--- config.mk ---
export PLATFORM = asap7
export DESIGN_NAME = display_arbiter
export DESIGN_NICKNAME = d
export VERILOG_FILES = /design/src/rtl/display_arbiter.sv
export SDC_FILE = /design/constraint.sdc
export NUM_CORES = 1
export LEC_CHECK = 0
export ABC_AREA = 0
export CAP_MARGIN = 30
export CORE_ASPECT_RATIO = 2
export CORE_MARGIN = 1
export CORE_UTILIZATION = 50
export CORNER = TC
export CTS_CLUSTER_SIZE = 12
export DETAILED_ROUTE_END_ITERATION = 10
export DONT_BUFFER_PORTS = 1
export PLACE_DENSITY = 0.68
export SLEW_MARGIN = 40
export SYNTH_ARGS = -nofsm -noshare
export SYNTH_HDL_FRONTEND = slang
export SYNTH_SLANG_ARGS = --single-unit
--- constraint.sdc ---
# times in ps, capacitances in fF
create_clock -name clk -period 460 [get_ports clk]
set_clock_uncertainty 15 [all_clocks]
set_input_delay 46 -clock clk [delete_from_list [all_inputs] [get_ports clk]]
set_output_delay 46 -clock clk [all_outputs]
set_load 2 [all_outputs]
--- src/rtl/display_arbiter.sv ---
// display_arbiter
// Time-shares the 4-digit seven-segment display between three requesters
// (bit 2 = alerts, highest priority; bit 0 = background, lowest). One owner
// at a time holds the screen for a minimum number of ticks; after that the
// owner can be preempted by a higher request or released when it drops req.
// The owner's frame can optionally blink.
//
// Ports:
//   clk            system clock
//   rst_n          synchronous active-low reset
//   req[2:0]       per-requester request, bit 2 highest priority
//   frame0..2      per-requester 4-digit frame, [6:0]=digit0 .. [27:21]=digit3
//   blink[2:0]     per-requester blink enable, used live while granted
//   grant[2:0]     one-hot current owner, 0 when idle
//   busy           grant != 0
//   done           one-cycle pulse on the cycle a grant ends or moves
//   digit0..3      segment patterns to the scanner, 0 = blank
module display_arbiter #(
  parameter int TICK_DIV    = 27000,
  parameter int HOLD_TICKS  = 1500,
  parameter int BLINK_TICKS = 250
) (
  input  logic        clk,
  input  logic        rst_n,
  input  logic [2:0]  req,
  input  logic [27:0] frame0,
  input  logic [27:0] frame1,
  input  logic [27:0] frame2,
  input  logic [2:0]  blink,
  output logic [2:0]  grant,
  output logic        busy,
  output logic        done,
  output logic [6:0]  digit0,
  output logic [6:0]  digit1,
  output logic [6:0]  digit2,
  output logic [6:0]  digit3
);

  localparam int TCNT_W = $clog2(TICK_DIV + 1);
  localparam int HOLD_W = $clog2(HOLD_TICKS + 1);
  localparam int BLNK_W = $clog2(BLINK_TICKS + 1);

  localparam logic [TCNT_W-1:0] TICK_LAST  = TCNT_W'(TICK_DIV - 1);
  localparam logic [HOLD_W-1:0] HOLD_LOAD  = HOLD_W'(HOLD_TICKS);
  localparam logic [BLNK_W-1:0] BLINK_LAST = BLNK_W'(BLINK_TICKS - 1);

  typedef enum logic [1:0] {S_IDLE, S_LOCKED, S_OPEN} state_t;

  state_t              state, state_nxt;
  logic [TCNT_W-1:0]   tick_cnt;
  logic                tick;
  logic [HOLD_W-1:0]   hold_cnt, hold_dec;
  logic [BLNK_W-1:0]   blink_cnt;
  logic                blink_hide;
  logic [2:0]          grant_nxt;
  logic                new_grant;
  logic                done_nxt;
  logic [27:0]         frame_p1;
  logic                show;

  // One-hot of the highest set request bit.
  function automatic logic [2:0] highest(input logic [2:0] r);
    if (r[2])      return 3'b100;
    else if (r[1]) return 3'b010;
    else if (r[0]) return 3'b001;
    else           return 3'b000;
  endfunction

  // Request bits that outrank the one-hot owner g.
  function automatic logic [2:0] higher_mask(input logic [2:0] g);
    return {g[1] | g[0], g[0], 1'b0};
  endfunction

  function automatic logic [27:0] frame_sel(input logic [2:0] g,
                                            input logic [27:0] f0,
                                            input logic [27:0] f1,
                                            input logic [27:0] f2);
    unique case (g)
      3'b100:  return f2;
      3'b010:  return f1;
      3'b001:  return f0;
      default: return 28'd0;
    endcase
  endfunction

  assign tick     = (tick_cnt == TICK_LAST);
  assign hold_dec = (tick && hold_cnt != '0) ? hold_cnt - HOLD_W'(1) : hold_cnt;

  always_comb begin
    state_nxt = state;
    grant_nxt = grant;
    new_grant = 1'b0;
    unique case (state)
      S_IDLE: begin
        if (|req) begin
          grant_nxt = highest(req);
          new_grant = 1'b1;
          state_nxt = S_LOCKED;
        end
      end
      // Leave LOCKED on the same edge the last hold tick lands, so OPEN
      // arbitrates on the very next cycle.
      S_LOCKED: begin
        if (hold_dec == '0) state_nxt = S_OPEN;
      end
      // Preemption and release both hand the screen to the highest pending
      // request; preemption wins even if the owner drops req in that cycle.
      S_OPEN: begin
        if ((|(req & higher_mask(grant))) || !(|(req & grant))) begin
          if (|req) begin
            grant_nxt = highest(req);
            new_grant = 1'b1;
            state_nxt = S_LOCKED;
          end else begin
            grant_nxt = 3'b000;
            state_nxt = S_IDLE;
          end
        end
      end
      default: begin
        grant_nxt = 3'b000;
        state_nxt = S_IDLE;
      end
    endcase
    done_nxt = (|grant) && (grant_nxt != grant);
  end

  // Stage p0 -> p1: control state, counters and grant
  always_ff @(posedge clk) begin
    if (!rst_n) begin
      state      <= S_IDLE;
      grant      <= 3'b000;
      done       <= 1'b0;
      tick_cnt   <= '0;
      hold_cnt   <= '0;
      blink_cnt  <= '0;
      blink_hide <= 1'b0;
    end else begin
      state    <= state_nxt;
      grant    <= grant_nxt;
      done     <= done_nxt;
      tick_cnt <= tick ? '0 : tick_cnt + TCNT_W'(1);
      // A tick on the grant edge is ignored by the freshly loaded counters.
      if (new_grant) begin
        hold_cnt   <= HOLD_LOAD;
        blink_cnt  <= '0;
        blink_hide <= 1'b0;
      end else begin
        hold_cnt <= hold_dec;
        if (tick && (|grant)) begin
          if (blink_cnt == BLINK_LAST) begin
            blink_cnt  <= '0;
            blink_hide <= ~blink_hide;
          end else begin
            blink_cnt <= blink_cnt + BLNK_W'(1);
          end
        end
      end
    end
  end

  // Stage p0 -> p1: latched frame; only meaningful while grant != 0
  always_ff @(posedge clk) begin
    if (new_grant)
      frame_p1 <= frame_sel(grant_nxt, frame0, frame1, frame2);
    else if (|(req & grant))
      frame_p1 <= frame_sel(grant, frame0, frame1, frame2);
  end

  // blink is used live so clearing it un-blanks immediately.
  assign show   = (|grant) && !((|(blink & grant)) && blink_hide);
  assign busy   = |grant;
  assign digit0 = show ? frame_p1[6:0]   : 7'd0;
  assign digit1 = show ? frame_p1[13:7]  : 7'd0;
  assign digit2 = show ? frame_p1[20:14] : 7'd0;
  assign digit3 = show ? frame_p1[27:21] : 7'd0;

endmodule
==> metrics, run 1 <==
Total Power=557.6 µW; most common cell in the netlist=DFFHQNx1; worst reg-to-reg path cell count=7; post-DP HPWL=1315 µm; Wirelength per Cell=2.734 µm; Synth Instances=547; M4 wire length=194 µm; Routed M2 length=552 µm; sum of negative setup slack=0 ps; Setup Fix Bufs, Post-CTS=0; share of layout cells above drive strength 1=35.23%; detailed router's first-iteration violation count=210; via count=5758; die span in x=10.37 µm; syn avg cell area=0.1282 µm²; class of the worst hold path=input pin to register; # resized after CTS=0; ys flop type=DFFHQNx1; DRC viols=0; Final Hold Fails=0; Worst Path Max Fanout=28; # rows=61; starting density of the core=51.19%; share of total power in the clock network=29.2%; first-pass GRT wire length=2816 µm; worst rel slew slack=57.45%; # setup viols final=0; fillers=717; sequential cell fraction of total power=40.9%; antenna viol nets, final=0; fin crit share=94.47%; Critical Path Most Common Cell=BUFx3; Logic pwr share=29.9%; Synth Cell Area=70.12 µm²; Net Switching=170.5 µW; CP arrival=374 ps; Critical-path top delay cell=DFFHQNx1; pin count of the biggest net entering global routing=36; register area share after synthesis=28.70%; Crit Path Class=register to output port; P&R area growth vs syn=8.692%; Setup crit start kind=register; Pre-antenna DRT Iters=4; CTS sink cnt=69; Ys Warns=1; CTS Root Cell=BUFx4; Avg Vias per Cell=8.418; nets=649; Fin Hold WS=5.493 ps; Required @ worst endpoint=399 ps; Synth top area share=28.70%; Buffers on Ports=0; f_max=2.301 GHz; Synth Register Bits=69; Int Power=387.0 µW; final wirelength=1870 µm; io pins=125; crit-path max cell delay=77 ps; post-route cell area=76.21 µm²; hold depth=3; power density over the cells=7317 mW/mm²; register area=20.12 µm²; RSZ-0062 raised after global routing=false; status=complete, no violations; VDD IR-drop max=2.499 mV; Post-DP Area=71.76 µm²; Final GP Congestion=0.5613; crit path time final=434.6 ps; GRT Util Overall=11.37%; ys async rst share=0%; Clock Latency Late Sink=63 ps; Max Transition Viols Final=0; synthesized net count=639; Synth area leaders=DFFHQNx1 29%, AO22x1 11%, OA21x2 9.0%, AO33x2 5.8%, AO221x1 5.6%; Core Region=137.0 µm²; Multi-input gate area=45.45 µm²; most frequent cells after synthesis=69 x DFFHQNx1, 62 x OA21x2, 58 x AO22x1; CTS Hold Bufs=29; Inserted Clock Buffers=9; vias in the first global route=5505; static leakage=0.06006 µW; die height=18.75 µm; CTS HTree Levels=3; Antenna diodes=0; number of max-cap violations=0; largest area contributor in the netlist=DFFHQNx1; Cell variety after synth=35; Switching Share=30.58%; worst path cell trace=INVx1 > AO222x2 > AO21x1 > BUFx3 > NOR2x1 > BUFx3; die area=194.5 µm²; Clock Tree Buf Depth=2; WL M3=970 µm; critical path capture point type=output port; total grt overflow=0; Reg clk slew, reported paths=24 ps; Slew @ Worst Pin=136.2 ps; TritonCTS clock tree=done
-- layout by cell type (no fill, tap or decap), types with 2 or more instances in the layout --
| master | count |
|---|---|
| AO221x1 | 27 |
| OA21x2 | 62 |
| DFFHQNx1 | 69 |
| OR3x1 | 11 |
| BUFx3 | 14 |
| BUFx6f | 2 |
| NOR3x1 | 3 |
| OR5x1 | 4 |
| AOI21x1 | 5 |
| INVx3 | 3 |
| AO33x2 | 28 |
| AOI211x1 | 2 |
| NAND2x1 | 44 |
| INVx1 | 23 |
| AO21x1 | 11 |
| XOR2x2 | 6 |
| NOR2x1 | 36 |
| OR4x1 | 11 |
| AND4x1 | 9 |
| AO222x2 | 2 |
| AND3x1 | 35 |
| OAI21x1 | 7 |
| BUFx4 | 9 |
| OR2x2 | 7 |
| AO32x1 | 3 |
| INVx2 | 2 |
| OA211x2 | 3 |
| AND2x2 | 14 |
| XNOR2x2 | 9 |
| BUFx2 | 29 |
| AND5x1 | 4 |
| BUFx24 | 2 |
| AO22x1 | 58 |
-- per-stage QoR --
step	utilization [%]	std cells	setup WS, ps
after floorplan	-	547	67.67
after global placement	52.40	639	53.24
after detailed placement	52.40	639	46.45
after CTS	55.64	684	27.75
after global routing	55.64	684	12.76
final	55.64	684	25.43
-- routing by layer --
layer | global-route usage [%] | share of wire [%]
M7 | 0 | 0
M4 | 3.142 | 10
M6 | 0 | 0
M5 | 5.857 | 8.1
M3 | 25.80 | 52
M2 | 20.27 | 30
-- cell type report --
cell class                      count  share of cell area (%)
Multi-Input combinational cell    407                   59.63
Clock buffer                       13                   2.774
Inverter                           25                   1.473
Sequential cell                    69                   26.40
Timing Repair Buffer               45                   4.764
Clock inverter                      3                  0.2870
Tap cell                          122                   4.668
-- state kept, by name, indices dropped and copies added, names as in the netlist --
register / cells
frame_p1: 28
tick_cnt: 15
hold_cnt: 11
blink_cnt: 8
grant: 3
state: 2
blink_hide: 1
done: 1
-- worst max-delay path: cells and delay by family, from the launching register on --
kind	cells	cell delay, ps
buf+inv	3	114
flops	1	77
simple gates	1	23
compound gates	2	76
-- logic make-up (layout without fill, tap and decap cells) --
family	after synthesis	count (layout)	synth area share [%]
DFF	69	69	28.70
AOI/OAI and AO/OA	211	211	37.53
and+or+nand+nor	181	181	23.85
xor gates and xnor gates	15	15	3.431
buffers and inverters	71	86	6.488
-- power groups by stage --
stage	registers, µW	logic [µW]	clock network [µW]
floorplan	232	150	0
global placement	235	159	0
detailed placement	235	160	0
CTS	228	166	164
global route	229	173	169
finish	228	167	163
-- path summary, 6_finish.rpt --
path	end	start	slack [ps]
worst max-delay path	digit3[5]	grant[0]	25
worst min-delay path	frame_p1[26]	frame1[26]	5
worst max register to register	blink_cnt[7]	tick_cnt[0]	42
worst min register to register	blink_cnt[0]	blink_cnt[0]	54
No activity file was read; power rests on OpenSTA's default activity.
==> run 2, diff against run 1 <==
Settings changed: ABC_AREA 0 to 1.
==> metrics, run 2 <==
status=complete, no violations; Slew @ Worst Pin=185.9 ps; P&R area growth vs syn=11.40%; register area=20.15 µm²; Ys Warns=1; via count=6859; VDD IR-drop max=2.837 mV; die span in x=11.46 µm; sum of negative setup slack=0 ps; power density over the cells=6704 mW/mm²; ys flop type=DFFHQNx1; xor/xnor share of the synthesized area=1.613%; Synth Cell Area=89.51 µm²; die height=20.92 µm; vias in the first global route=6888; Antenna diodes=0; share of layout cells above drive strength 1=19.55%; Buffers on Ports=0; total grt overflow=0; CTS Root Cell=BUFx4; pin count of the biggest net entering global routing=35; Reg with most FFs=frame_p1; synthesized net count=871; most frequent cells in the layout=127 x NAND2x1, 102 x INVx1, 74 x BUFx2, 69 x NAND3x1, 68 x OAI21x1; CP arrival=478 ps; DRC viols=0; detailed router's first-iteration violation count=68; Required @ worst endpoint=500 ps; post-DP HPWL=1597 µm; crit path time final=438.2 ps; adder-cell share of the synthesized area=0%; GRT Util Overall=10.89%; top flop regs=frame_p1 (28), tick_cnt (15), hold_cnt (11); f_max=2.282 GHz; Synth area leaders=DFFHQNx1 22%, NAND2x1 12%, NAND3x1 12%, OAI21x1 8.9%, AO21x1 6.5%; Core Region=175.0 µm²; number of max-cap violations=0; TritonCTS clock tree=done; largest area contributor in the netlist=DFFHQNx1; starting density of the core=51.13%; ys async rst share=0%; Pre-antenna DRT Iters=4; Reg clk slew, reported paths=26 ps; antenna viol nets, final=0; CTS HTree Levels=3; fillers=952; io pins=125; Avg Vias per Cell=6.949; critical path capture point type=register; Final GP Congestion=0.5696; Synth top area share=22.48%; fin crit share=95.26%; class of the worst hold path=input pin to register; Crit Path Class=register to register; final wirelength=2138 µm; die area=239.7 µm²; Cell variety after synth=34; # setup viols final=0; Synth Register Bits=69; most common cell in the netlist=NAND2x1; Final Hold Fails=0; static leakage=0.07834 µW; syn avg cell area=0.1149 µm²; # rows=69; nets=936; register area share after synthesis=22.48%; Setup crit start kind=register; complex-gate fraction of the synthesized area=24.12%; Total Power=668.5 µW; Synth Instances=779; main combinational cell family by area after synthesis=simple AND/OR/NAND/NOR gates; Clock Tree Buf Depth=2; Clock Latency Late Sink=66 ps; post-synthesis simple-gate area fraction=42.01%; Max Transition Viols Final=0; CTS sink cnt=69; most common cell after layout, fill and taps aside=NAND2x1; first-pass GRT wire length=3332 µm; most frequent cells after synthesis=127 x NAND2x1, 102 x INVx1, 69 x DFFHQNx1, 69 x NAND3x1, 68 x OAI21x1; max reg flops=28; Wirelength per Cell=2.166 µm; Multi-input gate area=60.64 µm²; Worst Path Max Fanout=25; RSZ-0062 raised after global routing=false; Inserted Clock Buffers=9; worst rel slew slack=41.90%
==> run 2: changes by cell type after synthesis, sizes merged, moves of 28 or more <==
cell and delta:
NAND2 +89, AO21 +55, NAND3 +69, NOR2 +31
OA21 -53, OAI21 +61, INV +84, AO33 -28
AO22 -30
==> run 2: worst max-delay path, cell delays in order (launching register included) <==
cell and delay, ps:
DFFHQNx2 78, INVx4 27, NAND2x1 14, AOI21x1 13, INVx1 19, NAND2x2 27
NOR2x2 24, OAI21x1 21, AND2x2 36, BUFx6f 41, NAND3x1 18, NAND2x1 19
NOR2x1 11, BUFx2 20, OAI21x1 11, BUFx2 19
==> run 2: cell families after synthesis <==
logic type,Yosys count
AND/OR/NAND/NOR,355
XOR/XNOR,9
flip-flops,69
buffers and inverters,148
AO/OA/AOI/OAI,198
==> run 2: repair_timing <==
item / CTS / global route
gates resized for setup: 0 / 2
setup endpoints to repair: 0 / 2
hold buffers: 71 / 3
endpoints found under the hold margin: 43 / 3
setup buffers: 0 / 2
==> run 2: cell type report <==
cell class	count	share of cell area (%)
sequential	69	20.21
inverter	109	4.986
timing repair buffer	93	7.369
clock inverter	4	0.3509
tap	138	4.036
clock buffer	12	2.237
multi-input combinational	562	60.81
==> run 2: final timing paths <==
| path | startpoint | endpoint | slack [ps] | depth (start not counted) |
|---|---|---|---|---|
| min | frame2[10] | frame_p1[10] | 3 | 5 |
| max | grant[1] | frame_p1[16] | 22 | 15 |
| max reg2reg | grant[1] | frame_p1[16] | 22 | 15 |
| min reg2reg | tick_cnt[13] | tick_cnt[13] | 49 | 1 |
==> run 2: where the power goes <==
group          internal [µW]  leakage, µW  total (µW)  switching (µW)
logic                    102       0.0591         261             159
clock network            104      0.00363         179            74.6
registers                217       0.0156         228            11.6
total                    423       0.0783         669             246
==> run 2: metal layers <==
| layer | GRT usage, % | wire [µm] |
|---|---|---|
| M2 | 18.20 | 624 |
| M3 | 26.07 | 1177 |
| M4 | 2.842 | 180 |
| M5 | 5.243 | 157 |
| M6 | 0 | 0 |
| M7 | 0 | 0 |
==> run 2: stage by stage <==
step / instances / area, µm² / setup WS, ps / util (%) / hold WS, ps
after global routing: 987 / 99.71 / 7.661 / 56.96 / 0.3364
after detailed placement: 895 / 91.53 / 42.45 / 52.29 / 35.45
final: 987 / 99.71 / 21.79 / 56.96 / 3.300
after floorplan: 779 / 89.51 / 87.65 / - / 43.28
after global placement: 895 / 91.53 / 51.18 / 52.29 / 34.44
after CTS: 982 / 99.29 / 11.16 / 56.72 / 0.04761
==> run 3, diff against run 2 <==
Clock period 460 ps to 530 ps, I/O delays scaled along.
==> metrics, run 3 (synthesized netlist as in run 2, its figures left out) <==
top flop regs=frame_p1 (28), tick_cnt (15), hold_cnt (11); sum of negative setup slack=0 ps; vias in the first global route=6703; total grt overflow=0; io pins=125; GRT Util Overall=10.74%; fillers=965; Pre-antenna DRT Iters=4; Slew @ Worst Pin=174.7 ps; share of layout cells above drive strength 1=17.49%; most frequent cells in the layout=127 x NAND2x1, 102 x INVx1, 69 x NAND3x1, 69 x DFFHQNx1, 68 x OAI21x1; detailed router's first-iteration violation count=59; critical path capture point type=register; Required @ worst endpoint=569 ps; post-route cell area=97.61 µm²; Inserted Clock Buffers=9; # rows=69; RSZ-0062 raised after global routing=false; fin crit share=89.99%; # setup viols final=0; CP arrival=516 ps; Critical-path top delay cell=DFFHQNx1; WL M3=1176 µm; die height=20.92 µm; VDD IR-drop max=1.613 mV; worst path cell trace=INVx4 > NAND2x1 > AOI21x1 > INVx1 > NAND2x2 > NOR2x2 > OAI21x1 > AND2x2 > BUFx6f > NAND2x2 > OAI21x1 > NOR2x1 > BUFx2 > OAI21x1 > BUFx2; P&R area growth vs syn=9.056%; number of max-cap violations=0; Multi-input gate area=60.65 µm²; max reg flops=28; Reg clk slew, reported paths=22 ps; Wirelength per Cell=2.177 µm; static leakage=0.07572 µW; Setup crit start kind=register; CTS Root Cell=BUFx4; Final GP Congestion=0.5777; Buffers on Ports=0; starting density of the core=51.13%; status=complete, no violations; via count=6701; Crit Path Class=register to register; CTS HTree Levels=3; Routed M2 length=604 µm; first-pass GRT wire length=3264 µm; # resized after CTS=0; Clock Tree Buf Depth=2; power density over the cells=5467 mW/mm²; Reg with most FFs=frame_p1; Antenna diodes=0; Final Hold Fails=0; crit-path max cell delay=76 ps; antenna viol nets, final=0; class of the worst hold path=input pin to register; final wirelength=2105 µm; worst rel slew slack=45.40%; DRC viols=0; TritonCTS clock tree=done; CTS sink cnt=69; Clock Latency Late Sink=65 ps; crit path time final=477.0 ps; Core Region=175.0 µm²; register area=20.12 µm²; most common cell after layout, fill and taps aside=NAND2x1; Worst Path Max Fanout=49; post-DP HPWL=1572 µm; pin count of the biggest net entering global routing=50; nets=916; Avg Vias per Cell=6.930; Max Transition Viols Final=0; die area=239.7 µm²; Post-DP Area=90.67 µm²; Critical Path Most Common Cell=OAI21x1; f_max=2.097 GHz; die span in x=11.46 µm; M4 wire length=178 µm
[run 3: changes by cell type in the layout (fill, tap and decap cells not counted)]
cell / previous run / this run
BUFx2: 74 / 59
AO21x2: 0 / 1
INVx5: 2 / 0
BUFx4f: 0 / 4
AO21x1: 66 / 65
BUFx10: 0 / 4
BUFx6f: 5 / 4
BUFx3: 14 / 7
DFFHQNx1: 67 / 69
BUFx24: 3 / 0
DFFHQNx2: 2 / 0
[run 3: through the flow]
step	util (%)	instances	power [µW]	setup slack, ps	hold slack [ps]
after detailed placement	51.80	887	404.8	82.84	42.92
after global routing	55.76	967	551.4	37.28	0.3615
final	55.76	967	533.7	53.04	2.851
after CTS	55.23	961	531.5	52.58	0.8815
after global placement	51.79	887	403.0	85.24	42.68
after floorplan	-	779	394.4	157.7	43.28
[run 3: critical path, delay by kind of cell, from the launching register on]
kind | cells | cell delay [ps]
simple gates | 6 | 152
flops | 1 | 76
compound gates | 4 | 70
buf+inv | 5 | 136
[run 3: cell type report]
class	count	share of cell area [%]
clock buffers	14	1.673
clock inverters	2	0.1494
inverters	109	5.093
multi-input cells	562	62.14
flip-flops and latches	69	20.61
well taps	138	4.122
repair buffers	73	6.214
[run 3: power by group]
part	internal [µW]	switching, µW	leakage, µW
logic	86.3	137	0.0580
registers	188	9.93	0.0155
clock network	56.3	56.2	0.00218
total	331	203	0.0757
[run 3: final timing paths]
kind | startpoint | slack [ps] | cells after the start | end
worst max-delay path | grant[1] | 53 | 15 | frame_p1[22]
worst min-delay path | rst_n | 3 | 2 | blink_cnt[0]
worst max register to register | grant[1] | 53 | 15 | frame_p1[22]
worst min register to register | tick_cnt[13] | 47 | 1 | tick_cnt[13]
[run 3: layer usage]
layer / part of all wire [%] / global-route usage [%]
M6: 0 / 0
M3: 56 / 25.86
M4: 8.5 / 3.220
M5: 6.9 / 4.971
M7: 0 / 0
M2: 29 / 17.61
[run 3: repair_timing]
| action | CTS | global route |
|---|---|---|
| setup buffers | 0 | 0 |
| hold endpoints to repair | 35 | 0 |
| hold buffers | 58 | 0 |
